File: src/rtl/mips_pkg.sv
// Shared encodings for the multicycle MIPS controller: opcodes, functs, ALU codes,
// datapath mux selects, FSM states and the bundled control word.
package mips_pkg;

    localparam logic [5:0] OP_RTYPE = 6'b000000;
    localparam logic [5:0] OP_LW    = 6'b100011;
    localparam logic [5:0] OP_SW    = 6'b101011;
    localparam logic [5:0] OP_BEQ   = 6'b000100;
    localparam logic [5:0] OP_ADDI  = 6'b001000;
    localparam logic [5:0] OP_ANDI  = 6'b001100;
    localparam logic [5:0] OP_ORI   = 6'b001101;
    localparam logic [5:0] OP_SLTI  = 6'b001010;
    localparam logic [5:0] OP_J     = 6'b000010;

    localparam logic [5:0] FUNCT_ADD = 6'b100000;
    localparam logic [5:0] FUNCT_SUB = 6'b100010;
    localparam logic [5:0] FUNCT_AND = 6'b100100;
    localparam logic [5:0] FUNCT_OR  = 6'b100101;
    localparam logic [5:0] FUNCT_NOR = 6'b100111;
    localparam logic [5:0] FUNCT_SLT = 6'b101010;

    localparam logic [3:0] ALU_AND = 4'b0000;
    localparam logic [3:0] ALU_OR  = 4'b0001;
    localparam logic [3:0] ALU_ADD = 4'b0010;
    localparam logic [3:0] ALU_SUB = 4'b0110;
    localparam logic [3:0] ALU_SLT = 4'b0111;
    localparam logic [3:0] ALU_NOR = 4'b1100;

    localparam logic [1:0] SRCB_REG    = 2'b00;
    localparam logic [1:0] SRCB_FOUR   = 2'b01;
    localparam logic [1:0] SRCB_IMM    = 2'b10;
    localparam logic [1:0] SRCB_BRANCH = 2'b11;

    localparam logic [1:0] PCSRC_ALU    = 2'b00;
    localparam logic [1:0] PCSRC_ALUOUT = 2'b01;
    localparam logic [1:0] PCSRC_JUMP   = 2'b10;

    typedef enum logic [1:0] {
        ALUOP_ADD   = 2'b00,
        ALUOP_SUB   = 2'b01,
        ALUOP_FUNCT = 2'b10,
        ALUOP_IMM   = 2'b11
    } alu_op_t;

    typedef enum logic [3:0] {
        S_FETCH  = 4'd0,
        S_DECODE = 4'd1,
        S_MEMADR = 4'd2,
        S_MEMRD  = 4'd3,
        S_MEMWB  = 4'd4,
        S_MEMWR  = 4'd5,
        S_EXEC   = 4'd6,
        S_ALUWB  = 4'd7,
        S_BRANCH = 4'd8,
        S_IEXEC  = 4'd9,
        S_IWB    = 4'd10,
        S_JUMP   = 4'd11
    } state_t;

    // PCWrite and Branch stay internal; they only feed the PCEn gate.
    typedef struct packed {
        logic       mem_write;
        logic       ir_write;
        logic       iord;
        logic       reg_dst;
        logic       mem_to_reg;
        logic       reg_write;
        logic       alu_src_a;
        logic       ext_op;
        logic [1:0] alu_src_b;
        logic [1:0] pc_src;
        logic       pc_write;
        logic       branch;
        logic       illegal;
        logic       done;
    } ctrl_t;

    function automatic logic is_imm_op(input logic [5:0] op);
        return (op == OP_ADDI) || (op == OP_ANDI) || (op == OP_ORI) || (op == OP_SLTI);
    endfunction

    // Logical immediates are zero-extended; arithmetic ones are sign-extended.
    function automatic logic zero_ext(input logic [5:0] op);
        return (op == OP_ANDI) || (op == OP_ORI);
    endfunction

endpackage

File: src/rtl/alu_decoder.sv
// Combinational ALU decoder: maps ALUOp plus funct (R-type) or opcode (immediate ops)
// to the 4-bit ALUControl, flagging encodings the ALU does not support.
module alu_decoder
    import mips_pkg::*;
(
    input  alu_op_t    alu_op_i,
    input  logic [5:0] op_i,
    input  logic [5:0] funct_i,
    output logic [3:0] alu_control_o,
    output logic       valid_o
);

    always_comb begin
        // NOTE: defaults first so every path through the case assigns both outputs (no latch).
        alu_control_o = ALU_ADD;
        valid_o       = 1'b1;
        case (alu_op_i)
            ALUOP_ADD: alu_control_o = ALU_ADD;
            ALUOP_SUB: alu_control_o = ALU_SUB;
            ALUOP_FUNCT: begin
                case (funct_i)
                    FUNCT_ADD: alu_control_o = ALU_ADD;
                    FUNCT_SUB: alu_control_o = ALU_SUB;
                    FUNCT_AND: alu_control_o = ALU_AND;
                    FUNCT_OR:  alu_control_o = ALU_OR;
                    FUNCT_NOR: alu_control_o = ALU_NOR;
                    FUNCT_SLT: alu_control_o = ALU_SLT;
                    default:   valid_o       = 1'b0;
                endcase
            end
            ALUOP_IMM: begin
                case (op_i)
                    OP_ADDI: alu_control_o = ALU_ADD;
                    OP_ANDI: alu_control_o = ALU_AND;
                    OP_ORI:  alu_control_o = ALU_OR;
                    OP_SLTI: alu_control_o = ALU_SLT;
                    default: valid_o       = 1'b0;
                endcase
            end
            default: valid_o = 1'b0;
        endcase
    end

endmodule

File: src/rtl/mips_multicycle_ctrl.sv
// Multicycle MIPS main controller: Moore FSM sequencing fetch/decode/execute/memory/
// writeback, with the ALU decoder and the PCEn branch gate.
module mips_multicycle_ctrl
    import mips_pkg::*;
#(
    parameter state_t RESET_STATE = S_FETCH
) (
    input  logic       clk,
    input  logic       reset,
    input  logic [5:0] op,
    input  logic [5:0] funct,
    input  logic       Zero,
    input  logic       mem_ready,
    output logic       MemWrite,
    output logic       IRWrite,
    output logic       IorD,
    output logic       RegDst,
    output logic       MemtoReg,
    output logic       RegWrite,
    output logic       ALUSrcA,
    output logic       ExtOp,
    output logic [1:0] ALUSrcB,
    output logic [1:0] PCSrc,
    output logic       PCEn,
    output logic [3:0] ALUControl,
    output logic       illegal_instr,
    output logic       instr_done
);

    state_t     state_q, state_d;
    ctrl_t      ctrl_raw, ctrl;
    alu_op_t    alu_op;
    logic [3:0] dec_control;
    logic       dec_valid;

    always_ff @(posedge clk) begin
        // NOTE: state registers use non-blocking assignment so every flop samples pre-edge values.
        if (reset) begin
            state_q <= RESET_STATE;
        end else begin
            state_q <= state_d;
        end
    end

    // Keyed on state only, so the decode legality check never loops back into itself.
    // In DECODE the funct path is selected purely to validate R-type functs.
    always_comb begin
        alu_op = ALUOP_ADD;
        case (state_q)
            S_DECODE, S_EXEC: alu_op = ALUOP_FUNCT;
            S_IEXEC:          alu_op = ALUOP_IMM;
            S_BRANCH:         alu_op = ALUOP_SUB;
            default:          alu_op = ALUOP_ADD;
        endcase
    end

    alu_decoder u_alu_decoder (
        .alu_op_i      (alu_op),
        .op_i          (op),
        .funct_i       (funct),
        .alu_control_o (dec_control),
        .valid_o       (dec_valid)
    );

    always_comb begin
        state_d  = state_q;
        ctrl_raw = '0;
        case (state_q)
            S_FETCH: begin
                ctrl_raw.alu_src_b = SRCB_FOUR;
                ctrl_raw.pc_src    = PCSRC_ALU;
                if (mem_ready) begin
                    ctrl_raw.ir_write = 1'b1;
                    ctrl_raw.pc_write = 1'b1;
                    state_d           = S_DECODE;
                end
            end
            S_DECODE: begin
                ctrl_raw.alu_src_b = SRCB_BRANCH;
                if (op == OP_LW || op == OP_SW) begin
                    state_d = S_MEMADR;
                end else if (op == OP_RTYPE && dec_valid) begin
                    state_d = S_EXEC;
                end else if (op == OP_BEQ) begin
                    state_d = S_BRANCH;
                end else if (is_imm_op(op)) begin
                    state_d = S_IEXEC;
                end else if (op == OP_J) begin
                    state_d = S_JUMP;
                end else begin
                    ctrl_raw.illegal = 1'b1;
                    state_d          = S_FETCH;
                end
            end
            S_MEMADR: begin
                ctrl_raw.alu_src_a = 1'b1;
                ctrl_raw.alu_src_b = SRCB_IMM;
                if (op == OP_LW) begin
                    state_d = S_MEMRD;
                end else if (op == OP_SW) begin
                    state_d = S_MEMWR;
                end else begin
                    state_d = S_FETCH;
                end
            end
            S_MEMRD: begin
                ctrl_raw.iord = 1'b1;
                if (mem_ready) begin
                    state_d = S_MEMWB;
                end
            end
            S_MEMWB: begin
                ctrl_raw.mem_to_reg = 1'b1;
                ctrl_raw.reg_write  = 1'b1;
                ctrl_raw.done       = 1'b1;
                state_d             = S_FETCH;
            end
            S_MEMWR: begin
                ctrl_raw.iord      = 1'b1;
                ctrl_raw.mem_write = 1'b1;
                if (mem_ready) begin
                    ctrl_raw.done = 1'b1;
                    state_d       = S_FETCH;
                end
            end
            S_EXEC: begin
                ctrl_raw.alu_src_a = 1'b1;
                ctrl_raw.alu_src_b = SRCB_REG;
                state_d            = S_ALUWB;
            end
            S_ALUWB: begin
                ctrl_raw.reg_dst   = 1'b1;
                ctrl_raw.reg_write = 1'b1;
                ctrl_raw.done      = 1'b1;
                state_d            = S_FETCH;
            end
            S_BRANCH: begin
                ctrl_raw.alu_src_a = 1'b1;
                ctrl_raw.alu_src_b = SRCB_REG;
                ctrl_raw.branch    = 1'b1;
                ctrl_raw.pc_src    = PCSRC_ALUOUT;
                ctrl_raw.done      = 1'b1;
                state_d            = S_FETCH;
            end
            S_IEXEC: begin
                ctrl_raw.alu_src_a = 1'b1;
                ctrl_raw.alu_src_b = SRCB_IMM;
                ctrl_raw.ext_op    = zero_ext(op);
                state_d            = S_IWB;
            end
            S_IWB: begin
                ctrl_raw.reg_write = 1'b1;
                ctrl_raw.ext_op    = zero_ext(op);
                ctrl_raw.done      = 1'b1;
                state_d            = S_FETCH;
            end
            S_JUMP: begin
                ctrl_raw.pc_src   = PCSRC_JUMP;
                ctrl_raw.pc_write = 1'b1;
                ctrl_raw.done     = 1'b1;
                state_d           = S_FETCH;
            end
            default: state_d = S_FETCH;
        endcase
    end

    // Reset masks every control in the same cycle, including a stalled store.
    assign ctrl = reset ? '0 : ctrl_raw;

    assign MemWrite      = ctrl.mem_write;
    assign IRWrite       = ctrl.ir_write;
    assign IorD          = ctrl.iord;
    assign RegDst        = ctrl.reg_dst;
    assign MemtoReg      = ctrl.mem_to_reg;
    assign RegWrite      = ctrl.reg_write;
    assign ALUSrcA       = ctrl.alu_src_a;
    assign ExtOp         = ctrl.ext_op;
    assign ALUSrcB       = ctrl.alu_src_b;
    assign PCSrc         = ctrl.pc_src;
    assign PCEn          = ctrl.pc_write | (ctrl.branch & Zero);
    assign illegal_instr = ctrl.illegal;
    assign instr_done    = ctrl.done;
    assign ALUControl    = (reset || state_q == S_DECODE) ? ALU_ADD : dec_control;

endmodule

File: config.mk
export PLATFORM = asap7
export DESIGN_NAME = mips_multicycle_ctrl
export DESIGN_NICKNAME = d
export VERILOG_FILES = /design/src/rtl/mips_pkg.sv /design/src/rtl/alu_decoder.sv /design/src/rtl/mips_multicycle_ctrl.sv
export SDC_FILE = /design/constraint.sdc
export NUM_CORES = 1
export LEC_CHECK = 0
export BUFFER_PORTS_ARGS = -buffer_cell BUFx2_ASAP7_75t_R
export CORE_MARGIN = 1
export CORE_UTILIZATION = 52
export CORNER = TC
export DETAILED_ROUTE_END_ITERATION = 8
export PLACE_DENSITY_LB_ADDON = 0.15
export RECOVER_POWER = 50
export REMOVE_ABC_BUFFERS = 1
export SYNTH_ARGS = -nofsm -noshare
export SYNTH_HDL_FRONTEND = slang
export SYNTH_SLANG_ARGS = --single-unit
File: constraint.sdc
# times in ps, capacitances in fF
create_clock -name clk -period 245 [get_ports clk]
set_input_delay 24.5 -clock clk [delete_from_list [all_inputs] [get_ports clk]]
set_output_delay 24.5 -clock clk [all_outputs]
set_load 1 [all_outputs]
==> reports/metrics.csv, run 1 <==
stage,metric,value,unit
final_layout,Largest register FFs,4,
worst_setup_path,CP Class,reg2out,
cts,Max Root-Sink Buffers,2,
yosys,post-synthesis register bit count,4,
place,HPWL after detailed placement,279.4,µm
yosys,Unique masters post-synth,32,
floorplanning,CORE AREA,24.41,µm²
final_layout,NumNets Final,213,
yosys,register area share after synthesis,0.08705,
final_layout,Biggest register,state_q,
floorplanning,FP Rows,18,
route,Iteration-0 DRC Markers,32,
place,gpl congestion,0.5075,
route,DRC viols,0,
timing,Final setup viols,18,
final_layout,top flop regs,state_q x4,
power_and_ir_drop,Pwr Density,11660,mW/mm²
grt,global-route wire length before repair,681,µm
worst_setup_path,CP Buf/Inv Count,2,
yosys,asr flop ratio synth,0,
worst_setup_path,worst path required time,221,ps
timing,worst hold slack,30.41,ps
route,Pre-Repair DR Iteration Count,3,
grt,Total GRT Usage,0.1053,
floorplanning,IO Count,35,
cts,total CTS buffers,3,
route,DRT antenna net count,0,
yosys,Gate Count Post-Synth,132,
worst_setup_path,Top delay family on crit path,flip-flops,
power_and_ir_drop,worst vdd ir,4777,µV
power_and_ir_drop,leakage,0.02373,µW
floorplanning,Die ar.,50.07,µm²
yosys,Syn Area/Cell,0.1015,µm²
timing,Least-Margin Pin Slew,58.15,ps
final_layout,Area Growth Syn to Fin,54.08,%
floorplanning,Die X,7.076,µm
floorplanning,Initial Utilization,0.5490,
min_path,Hold WC Path Type,in2reg,
route,routed len/inst,1.996,µm
grt,global route overflow,0,
yosys,share of the synthesized area in the top cell type,0.08705,
timing,Final Max Tran Viols,0,
worst_setup_path,"Critical Path, Cell by Cell",INVx2 -> AND3x1 -> OA21x2 -> AND4x1 -> OA21x2 -> BUFx3,
grt,largest net degree at the start of global routing,11,
route,via count,1635,
timing,RSZ-0062 raised after global routing,yes,
floorplanning,die height,7.076,µm
timing,min setup slack post-route,-52.16,ps
job,Max-cap violations,0,
timing,Slew HR,0.8183,
outcome,failing checks,negative setup slack,
worst_setup_path,Worst setup EP type,primary output,
worst_setup_path,CP max FO,8,
worst_setup_path,most used cell along the critical path,OA21x2,
worst_setup_path,Slowest Stage Delay on Critical Path,81,ps
cts,clock sinks,4,
yosys,"Cell Area, Synth",13.40,µm²
timing,Layout Skew,1.781,ps
place,number of port buffers,34,
worst_setup_path,Worst EP arrival,273,ps
worst_setup_path,Startpoint Class,register,
timing,fin crit share,1.213,
cts,CTS Hold Buffers Added,0,
cts,"CTS clk-pin slew, worst paths",11,ps
yosys,"count leader, synth",INVx1,
route,WL final,461,µm
cts,CTS Root Cell,BUFx2,
grt,vias in the first global route,1474,
yosys,YS warnings,1,
yosys,Synth area leader,DFFHQNx1,
worst_setup_path,CP max-delay cell,DFFHQNx2,
final_layout,ratio of cells with drive above 1 in the final layout,0.6051,
timing,Max Clock Freq,3365,MHz
timing,Fin. Hold Viols,0,
yosys,synth cell count leaders,"13 x INVx1, 12 x AND3x1, 10 x OA21x2, 9 x NAND2x1",
cts,CTS tree,done,
cts,Worst-Skew Late Latency,36,ps
cts,H-tree levels,1,
route,Vias per Instance,7.078,
yosys,ys flop type,DFFHQNx1,
final_layout,Antenna Cells,0,
yosys,Area contributors post-synth,"DFFHQNx1 8.7%, AND3x1 7.8%, OA21x2 7.6%, OA211x2 7.0%, AND4x1 6.1%",
power_and_ir_drop,Total Power,240.8,µW
timing,Tmin final,297.2,ps
timing,post-route setup TNS,-521.6,ps
outcome,status,finished with violations,
-- worst paths after layout --
path	from	endpoint	slack [ps]	cells past startpoint
setup / recovery	state_q[1]$_SDFFE_PP0P_	ALUControl[2]	-52	6
hold / removal	reset	state_q[2]$_SDFFE_PP0P_	30	3
setup reg to reg	state_q[1]$_SDFFE_PP0P_	state_q[0]$_SDFFE_PP0P_	-22	8
hold reg to reg	state_q[3]$_SDFFE_PP0P_	state_q[3]$_SDFFE_PP0P_	124	3
-- routing by layer --
metal | GRT usage | up-vias | wire, µm
M1 | - | 613 | -
M4 | 0.01920 | 23 | 51
M6 | 0 | 0 | 0
M5 | 0.03498 | 0 | 19
M3 | 0.2419 | 164 | 246
M2 | 0.2087 | 835 | 144
M7 | 0 | - | 0
-- where the power goes --
group / switching, µW / total, µW / leakage (µW) / internal, µW
Clock: 8.85 / 21.2 / 0.000205 / 12.3
Combinational: 81.4 / 185 / 0.0225 / 103
Sequential: 8.72 / 35.0 / 0.00105 / 26.3
-- worst min-delay path, delay by kind of cell --
kind	cells	cell delay, ps
compound gates	1	17
simple gates	1	15
buf+inv	1	21
-- layout make-up --
class                      instances  area, µm²
multi-input combinational        101      10.88
timing repair buffer              71      6.503
inverter                          16     0.7873
clock buffer                       3     0.2187
sequential                         4      1.210
tap                               36      1.050
fill                             112      3.762
-- logic make-up after synthesis --
group	Yosys count	synth area share
compound gates	38	0.3166
buf+inv	27	0.1415
flops	4	0.08705
simple gates	61	0.4309
xor+xnor	2	0.02394
-- cell usage in the layout, fill, tap and decap left out, drive strengths merged --
| master | synthesis | layout |
|---|---|---|
| BUF | 11 | 74 |
| INV | 16 | 16 |
| AND3 | 12 | 12 |
| OA21 | 10 | 10 |
| AND4 | 10 | 10 |
| NAND2 | 9 | 9 |
| OA211 | 8 | 8 |
| AO21 | 8 | 8 |
| NOR2 | 8 | 8 |
| AND2 | 8 | 8 |
| OR3 | 6 | 6 |
| AO32 | 4 | 4 |
| AND5 | 4 | 4 |
| DFFHQN | 4 | 4 |
| XOR2 | 2 | 2 |
| OR4 | 2 | 2 |
| AOI211 | 2 | 2 |
| OAI21 | 2 | 2 |
| AO22 | 1 | 1 |
| AOI22 | 1 | 1 |
| NOR3 | 1 | 1 |
| AOI21 | 1 | 1 |
| OR5 | 1 | 1 |
| AO221 | 1 | 1 |
-- through the flow --
step	area [µm²]	setup WS, ps	instances	util
6_report	20.65	-52.16	231	0.8459
3_3_place_gp	17.34	-2.757	207	0.7103
2_1_floorplan	12.29	-32.48	121	-
3_5_place_dp	17.34	-1.903	207	0.7103
5_1_grt	20.65	-55.84	231	0.8459
4_1_cts	20.02	-30.50	229	0.8202
-- repair_timing --
action / CTS / global route
setup buffers: 19 / 3
resized for setup: 29 / 13
endpoints found under the setup margin: 13 / 21
pin swaps: 21 / 10
(Power assumes the default switching activity.)
==> run 2, diff against run 1 <==
--- a/config.mk
+++ b/config.mk
@@ -6,6 +6,7 @@
 export NUM_CORES = 1
 export LEC_CHECK = 0
 export BUFFER_PORTS_ARGS = -buffer_cell BUFx2_ASAP7_75t_R
+export CORE_ASPECT_RATIO = 0.75
 export CORE_MARGIN = 1
 export CORE_UTILIZATION = 52
 export CORNER = TC
==> run 2 against run 1 <==
Against the previous run:
- the flow still finishes with violations (negative setup slack)
- flip-flop and latch count did not move
- sequential share of layout area grew 0.39 points
- critical endpoint unchanged
- largest power group unchanged
- count of clock-buffer cells in the layout unchanged
- register-to-register slack better by 25 ps
- critical path depth stayed put
==> reports/metrics.csv, run 2 (synthesis gave the netlist of run 1 again) <==
stage,metric,value,unit
floorplanning,Die ar.,50.28,µm²
place,HPWL after detailed placement,294.2,µm
power_and_ir_drop,leakage,0.02175,µW
cts,total CTS buffers,3,
timing,Tmin final,276.0,ps
min_path,Hold EP,state_q[2]$_SDFFE_PP0P_,
floorplanning,die height,6.396,µm
route,Iteration-0 DRC Markers,32,
power_and_ir_drop,Flop pwr share,0.154,
timing,Final setup viols,16,
timing,Layout Skew,2.428,ps
final_layout,Antenna Cells,0,
worst_setup_path,Worst EP arrival,251,ps
timing,Slew HR,0.8526,
power_and_ir_drop,internal power,126.3,µW
floorplanning,Initial Utilization,0.5673,
route,Pre-Repair DR Iteration Count,2,
cts,CTS Hold Buffers Added,0,
floorplanning,FP Rows,15,
worst_setup_path,most used cell along the critical path,OA21x2,
worst_setup_path,Startpoint Class,register,
power_and_ir_drop,Pwr Density,11110,mW/mm²
worst_setup_path,FF-to-FF Start,state_q[1]$_SDFFE_PP0P_,
timing,Fin. Hold Viols,0,
route,WL final,387,µm
route,routed len/inst,1.775,µm
timing,Least-Margin Pin Slew,47.17,ps
final_layout,ratio of cells with drive above 1 in the final layout,0.5798,
place,gpl congestion,0.5154,
final_layout,Area Growth Syn to Fin,44.50,%
power_and_ir_drop,Clk pwr share,0.098,
timing,RSZ-0062 raised after global routing,yes,
grt,largest net degree at the start of global routing,10,
final_layout,most frequent cells in the layout,"34 x BUFx3, 26 x BUFx2, 13 x INVx1",
min_path,min-delay src,reset,
timing,post-route setup TNS,-296.3,ps
timing,min setup slack post-route,-30.97,ps
cts,Max Root-Sink Buffers,2,
worst_setup_path,CP Class,reg2out,
final_layout,Finished Core Util,0.8198,
floorplanning,IO Count,35,
cts,clock sinks,4,
route,DRC viols,0,
min_path,hold depth,3,
min_path,Hold WC Path Type,in2reg,
power_and_ir_drop,worst vdd ir,4781,µV
grt,global route overflow,0,
cts,CTS tree,done,
grt,vias in the first global route,1430,
route,via count,1567,
route,Vias per Instance,7.188,
power_and_ir_drop,Sw Ratio,0.4128,
grt,global-route wire length before repair,621,µm
place,number of port buffers,34,
grt,Total GRT Usage,0.09587,
worst_setup_path,Critical R2R Capture,state_q[0]$_SDFFE_PP0P_,
outcome,status,finished with violations,
floorplanning,Die X,7.861,µm
power_and_ir_drop,Total Power,215.2,µW
final_layout,NumNets Final,206,
worst_setup_path,CP max-delay cell,DFFHQNx2,
worst_setup_path,"Critical Path, Cell by Cell",INVx2 -> AND3x1 -> OA21x2 -> AND4x1 -> OA21x2 -> BUFx3,
power_and_ir_drop,Net Switching,88.83,µW
floorplanning,CORE AREA,23.62,µm²
worst_setup_path,CP max FO,4,
final_layout,"commonest non-fill, non-tap cell in the layout",BUFx3,
job,Max-cap violations,0,
worst_setup_path,reg2reg setup slack,3,ps
worst_setup_path,Worst setup EP type,primary output,
place,Place WS,0.1435,ps
worst_setup_path,worst path required time,221,ps
final_layout,Biggest register,state_q,
worst_setup_path,Top delay family on crit path,flip-flops,
place,placed insts,205,
timing,Max Clock Freq,3624,MHz
power_and_ir_drop,Comb power frac,0.748,
cts,"CTS clk-pin slew, worst paths",12,ps
route,DRT antenna net count,0,
final_layout,top flop regs,state_q x4,
worst_setup_path,Slowest Stage Delay on Critical Path,74,ps
timing,fin crit share,1.126,
worst_setup_path,worst r2r path cells,6,
cts,Worst-Skew Late Latency,36,ps
timing,Final Max Tran Viols,0,
worst_setup_path,CP Buf/Inv Count,2,
final_layout,Largest register FFs,4,
final_layout,Filler cells,110,
final_layout,count of non-filler cells in the finished layout,218,
cts,CTS Root Cell,BUFx2,
cts,H-tree levels,1,
outcome,failing checks,negative setup slack,
run 2: cell count changes in the layout (fill, tap and decap cells not counted), sizes merged:
cell and change:
BUF -7
run 2: how the worst max path moves through the flow:
stage	slack [ps]	start	depth (start not counted)	endpoint
finish	-31	state_q[1]$_SDFFE_PP0P_	6	ALUControl[2]
detailed placement	0.1	state_q[1]$_SDFFE_PP0P_	6	illegal_instr
global placement	-2	state_q[1]$_SDFFE_PP0P_	6	illegal_instr
global route	-35	state_q[1]$_SDFFE_PP0P_	6	illegal_instr
CTS	-29	state_q[1]$_SDFFE_PP0P_	6	ALUControl[3]
floorplan	-32	state_q[0]$_SDFFE_PP0P_	5	state_q[1]$_SDFFE_PP0P_
run 2: tightest hold or removal path: stages:
cell and delay [ps]:
BUFx2 20, NOR2x1 15, OA21x2 17
run 2: area by class of cell:
class,count,area [µm²],area share
multi-input combinational,101,10.60,0.5474
sequential,4,1.210,0.06250
timing repair buffer,64,5.672,0.2929
clock buffer,3,0.2187,0.01130
tap,30,0.8748,0.04518
inverter,16,0.7873,0.04066
run 2: power groups by stage:
| stage | registers [µW] | logic [µW] | clock network [µW] |
|---|---|---|---|
| 2_1_floorplan | 41.6 | 77.0 | 0 |
| 3_3_place_gp | 32.4 | 139 | 0 |
| 3_5_place_dp | 32.7 | 140 | 0 |
| 4_1_cts | 33.0 | 156 | 20.9 |
| 5_1_grt | 33.4 | 167 | 21.8 |
| 6_report | 33.2 | 161 | 21.0 |
run 2: what timing repair did:
item	in CTS	in global routing
resized for setup	21	1
cloned	0	0
endpoints found under the setup margin	16	17
hold endpoints to repair	0	0
setup buffers	9	1
pin swaps	11	2
run 2: stage by stage:
stage	area, µm²	hold WS [ps]
after floorplan	12.29	36.60
after global placement	17.63	64.58
after detailed placement	17.63	63.96
after CTS	19.26	29.49
after global routing	19.36	31.03
final	19.36	30.45
run 2: metal layers:
| layer | track usage | wire length [µm] | part of all wire | up-vias |
|---|---|---|---|---|
| M7 | 0 | 0 | 0 | - |
| M6 | 0 | 0 | 0 | 0 |
| M5 | 0.03090 | 14 | 0.036 | 0 |
| M4 | 0.02735 | 62 | 0.16 | 20 |
| M3 | 0.1956 | 187 | 0.48 | 162 |
| M2 | 0.2121 | 122 | 0.32 | 786 |
| M1 | - | - | - | 599 |
==> run 3, diff against run 2 <==
--- a/config.mk
+++ b/config.mk
@@ -7,7 +7,7 @@
 export LEC_CHECK = 0
 export BUFFER_PORTS_ARGS = -buffer_cell BUFx2_ASAP7_75t_R
 export CORE_ASPECT_RATIO = 0.75
-export CORE_MARGIN = 1
+export CORE_MARGIN = 1.5
 export CORE_UTILIZATION = 52
 export CORNER = TC
 export DETAILED_ROUTE_END_ITERATION = 8
==> run 3 against run 2 <==
Against the previous run:
- the flow still finishes with violations (negative setup slack)
- sequential power shrank 13%
- hold slack lost 0.93 ps
- via count grew 1.1%
- first-iteration DRC count grew 100%
- fmax shrank 0.68%
- core utilization grew 2.8 points
- clock skew shrank 0.74 ps
- flip-flop and latch count is the same
- combinational power grew 11%
- sequential share of layout area shrank 0.28 points
- critical path type unchanged
- largest cell class unchanged
- largest power group unchanged
==> reports/metrics.csv, run 3 (synthesis gave the netlist of run 1 again) <==
stage,metric,value,unit
timing,min setup slack post-route,-32.85,ps
place,placed insts,203,
worst_setup_path,most used cell along the critical path,BUFx3,
timing,fin crit share,1.134,
final_layout,Area Growth Syn to Fin,49.40,%
floorplanning,FP Rows,15,
cts,H-tree levels,1,
timing,Slew HR,0.8346,
route,Pre-Repair DR Iteration Count,4,
grt,vias in the first global route,1463,
cts,Worst-Skew Late Latency,35,ps
timing,Layout Skew,1.692,ps
cts,CTS Root Cell,BUFx2,
final_layout,Largest register FFs,4,
worst_setup_path,reg2reg setup slack,8,ps
final_layout,count of non-filler cells in the finished layout,221,
grt,Total GRT Usage,0.07883,
final_layout,Finished Core Util,0.8475,
floorplanning,Initial Utilization,0.5673,
cts,Max Root-Sink Buffers,2,
timing,Final Max Tran Viols,0,
place,HPWL after detailed placement,306.1,µm
worst_setup_path,CP max-delay cell,DFFHQNx2,
power_and_ir_drop,leakage,0.02307,µW
place,gpl congestion,0.5009,
route,via count,1584,
timing,Max Clock Freq,3599,MHz
worst_setup_path,worst path required time,221,ps
grt,global-route wire length before repair,664,µm
timing,Tmin final,277.9,ps
power_and_ir_drop,worst vdd ir,5428,µV
timing,Final setup viols,16,
final_layout,NumNets Final,209,
cts,total CTS buffers,3,
worst_setup_path,CP Class,reg2out,
outcome,status,finished with violations,
worst_setup_path,worst r2r path cells,6,
route,DRC viols,0,
worst_setup_path,Worst setup EP type,primary output,
outcome,failing checks,negative setup slack,
worst_setup_path,Startpoint Class,register,
cts,CTS Hold Buffers Added,0,
floorplanning,IO Count,35,
floorplanning,Die ar.,65.54,µm²
route,Vias per Instance,7.167,
floorplanning,Die X,8.861,µm
worst_setup_path,Critical R2R Capture,state_q[0]$_SDFFE_PP0P_,
grt,largest net degree at the start of global routing,10,
min_path,Hold WC Path Type,in2reg,
final_layout,"commonest non-fill, non-tap cell in the layout",BUFx3,
final_layout,Antenna Cells,0,
final_layout,top flop regs,state_q x4,
worst_setup_path,crit path from,state_q[2]$_SDFFE_PP0P_,
timing,Fin. Hold Viols,0,
worst_setup_path,Slowest Stage Delay on Critical Path,67,ps
place,number of port buffers,34,
worst_setup_path,"Critical Path, Cell by Cell",BUFx3 -> BUFx6f -> AND3x4 -> AO32x1 -> AO21x1 -> BUFx3,
floorplanning,CORE AREA,23.62,µm²
final_layout,ratio of cells with drive above 1 in the final layout,0.5759,
cts,"CTS clk-pin slew, worst paths",10,ps
grt,global route overflow,0,
worst_setup_path,worst setup path end,PCEn,
cts,clock sinks,4,
route,Iteration-0 DRC Markers,65,
worst_setup_path,CP max FO,4,
cts,CTS tree,done,
floorplanning,die height,7.396,µm
final_layout,most frequent cells in the layout,"40 x BUFx3, 20 x BUFx2, 13 x INVx1",
job,Max-cap violations,0,
timing,RSZ-0062 raised after global routing,yes,
timing,Least-Margin Pin Slew,52.92,ps
power_and_ir_drop,Pwr Density,11330,mW/mm²
route,DRT antenna net count,0,
route,WL final,431,µm
route,routed len/inst,1.950,µm
worst_setup_path,Worst EP arrival,253,ps
worst_setup_path,FF-to-FF Start,state_q[2]$_SDFFE_PP0P_,
final_layout,Biggest register,state_q,
-- run 3: repair_timing --
item | 4_1_cts | 5_1_grt
resized for setup | 27 | 8
setup endpoints to repair | 17 | 19
hold endpoints to repair | 0 | 0
pin swaps | 16 | 7
setup buffers | 12 | 3
-- run 3: through the flow --
stage | setup slack (ps) | hold WS [ps] | TNS [ps] | instance area (µm²) | total power [µW]
2_1_floorplan | -32.48 | 36.60 | -130.0 | 12.29 | 118.7
3_3_place_gp | 2.940 | 64.06 | 0 | 17.28 | 165.3
3_5_place_dp | 0.6309 | 65.08 | 0 | 17.28 | 166.4
4_1_cts | -29.87 | 30.64 | -259.9 | 19.45 | 215.0
5_1_grt | -39.22 | 28.72 | -383.4 | 20.02 | 234.4
6_report | -32.85 | 29.53 | -274.8 | 20.02 | 226.9
-- run 3: metal layers --
| layer | track usage | up-vias | wire length, µm |
|---|---|---|---|
| M1 | - | 605 | - |
| M2 | 0.1669 | 801 | 148 |
| M3 | 0.1646 | 157 | 207 |
| M4 | 0.02073 | 21 | 55 |
| M5 | 0.02871 | 0 | 19 |
| M6 | 0 | 0 | 0 |
| M7 | 0 | - | 0 |
-- run 3: where the power goes --
part / leakage (µW) / total (µW) / switching [µW] / internal (µW)
clock network: 0.000205 / 19.9 / 7.57 / 12.3
logic: 0.0219 / 178 / 81.3 / 96.7
registers: 0.00100 / 29.0 / 3.08 / 25.9
total: 0.0231 / 227 / 92.0 / 135
-- run 3: how the worst min path moves through the flow --
stage,start,endpoint,slack [ps],depth (start not counted)
after floorplan,reset,state_q[2]$_SDFFE_PP0P_,37,2
after global placement,reset,state_q[2]$_SDFFE_PP0P_,64,3
after detailed placement,reset,state_q[2]$_SDFFE_PP0P_,65,3
after CTS,reset,state_q[2]$_SDFFE_PP0P_,31,3
after global routing,reset,state_q[2]$_SDFFE_PP0P_,29,3
final,reset,state_q[2]$_SDFFE_PP0P_,30,3
-- run 3: final cells by class --
| cell class | instances | area (µm²) |
|---|---|---|
| inverters | 16 | 0.8165 |
| multi-input cells | 101 | 10.75 |
| flip-flops and latches | 4 | 1.196 |
| fillers | 108 | 3.601 |
| well taps | 30 | 0.8748 |
| clock buffers | 3 | 0.2187 |
| repair buffers | 67 | 6.167 |
-- run 3: critical path: cells and delay by family (launching register included) --
kind | cells | cell delay, ps
flip-flops | 1 | 67
buffers and inverters | 3 | 66
AO/OA/AOI/OAI | 2 | 58
AND/OR/NAND/NOR | 1 | 26
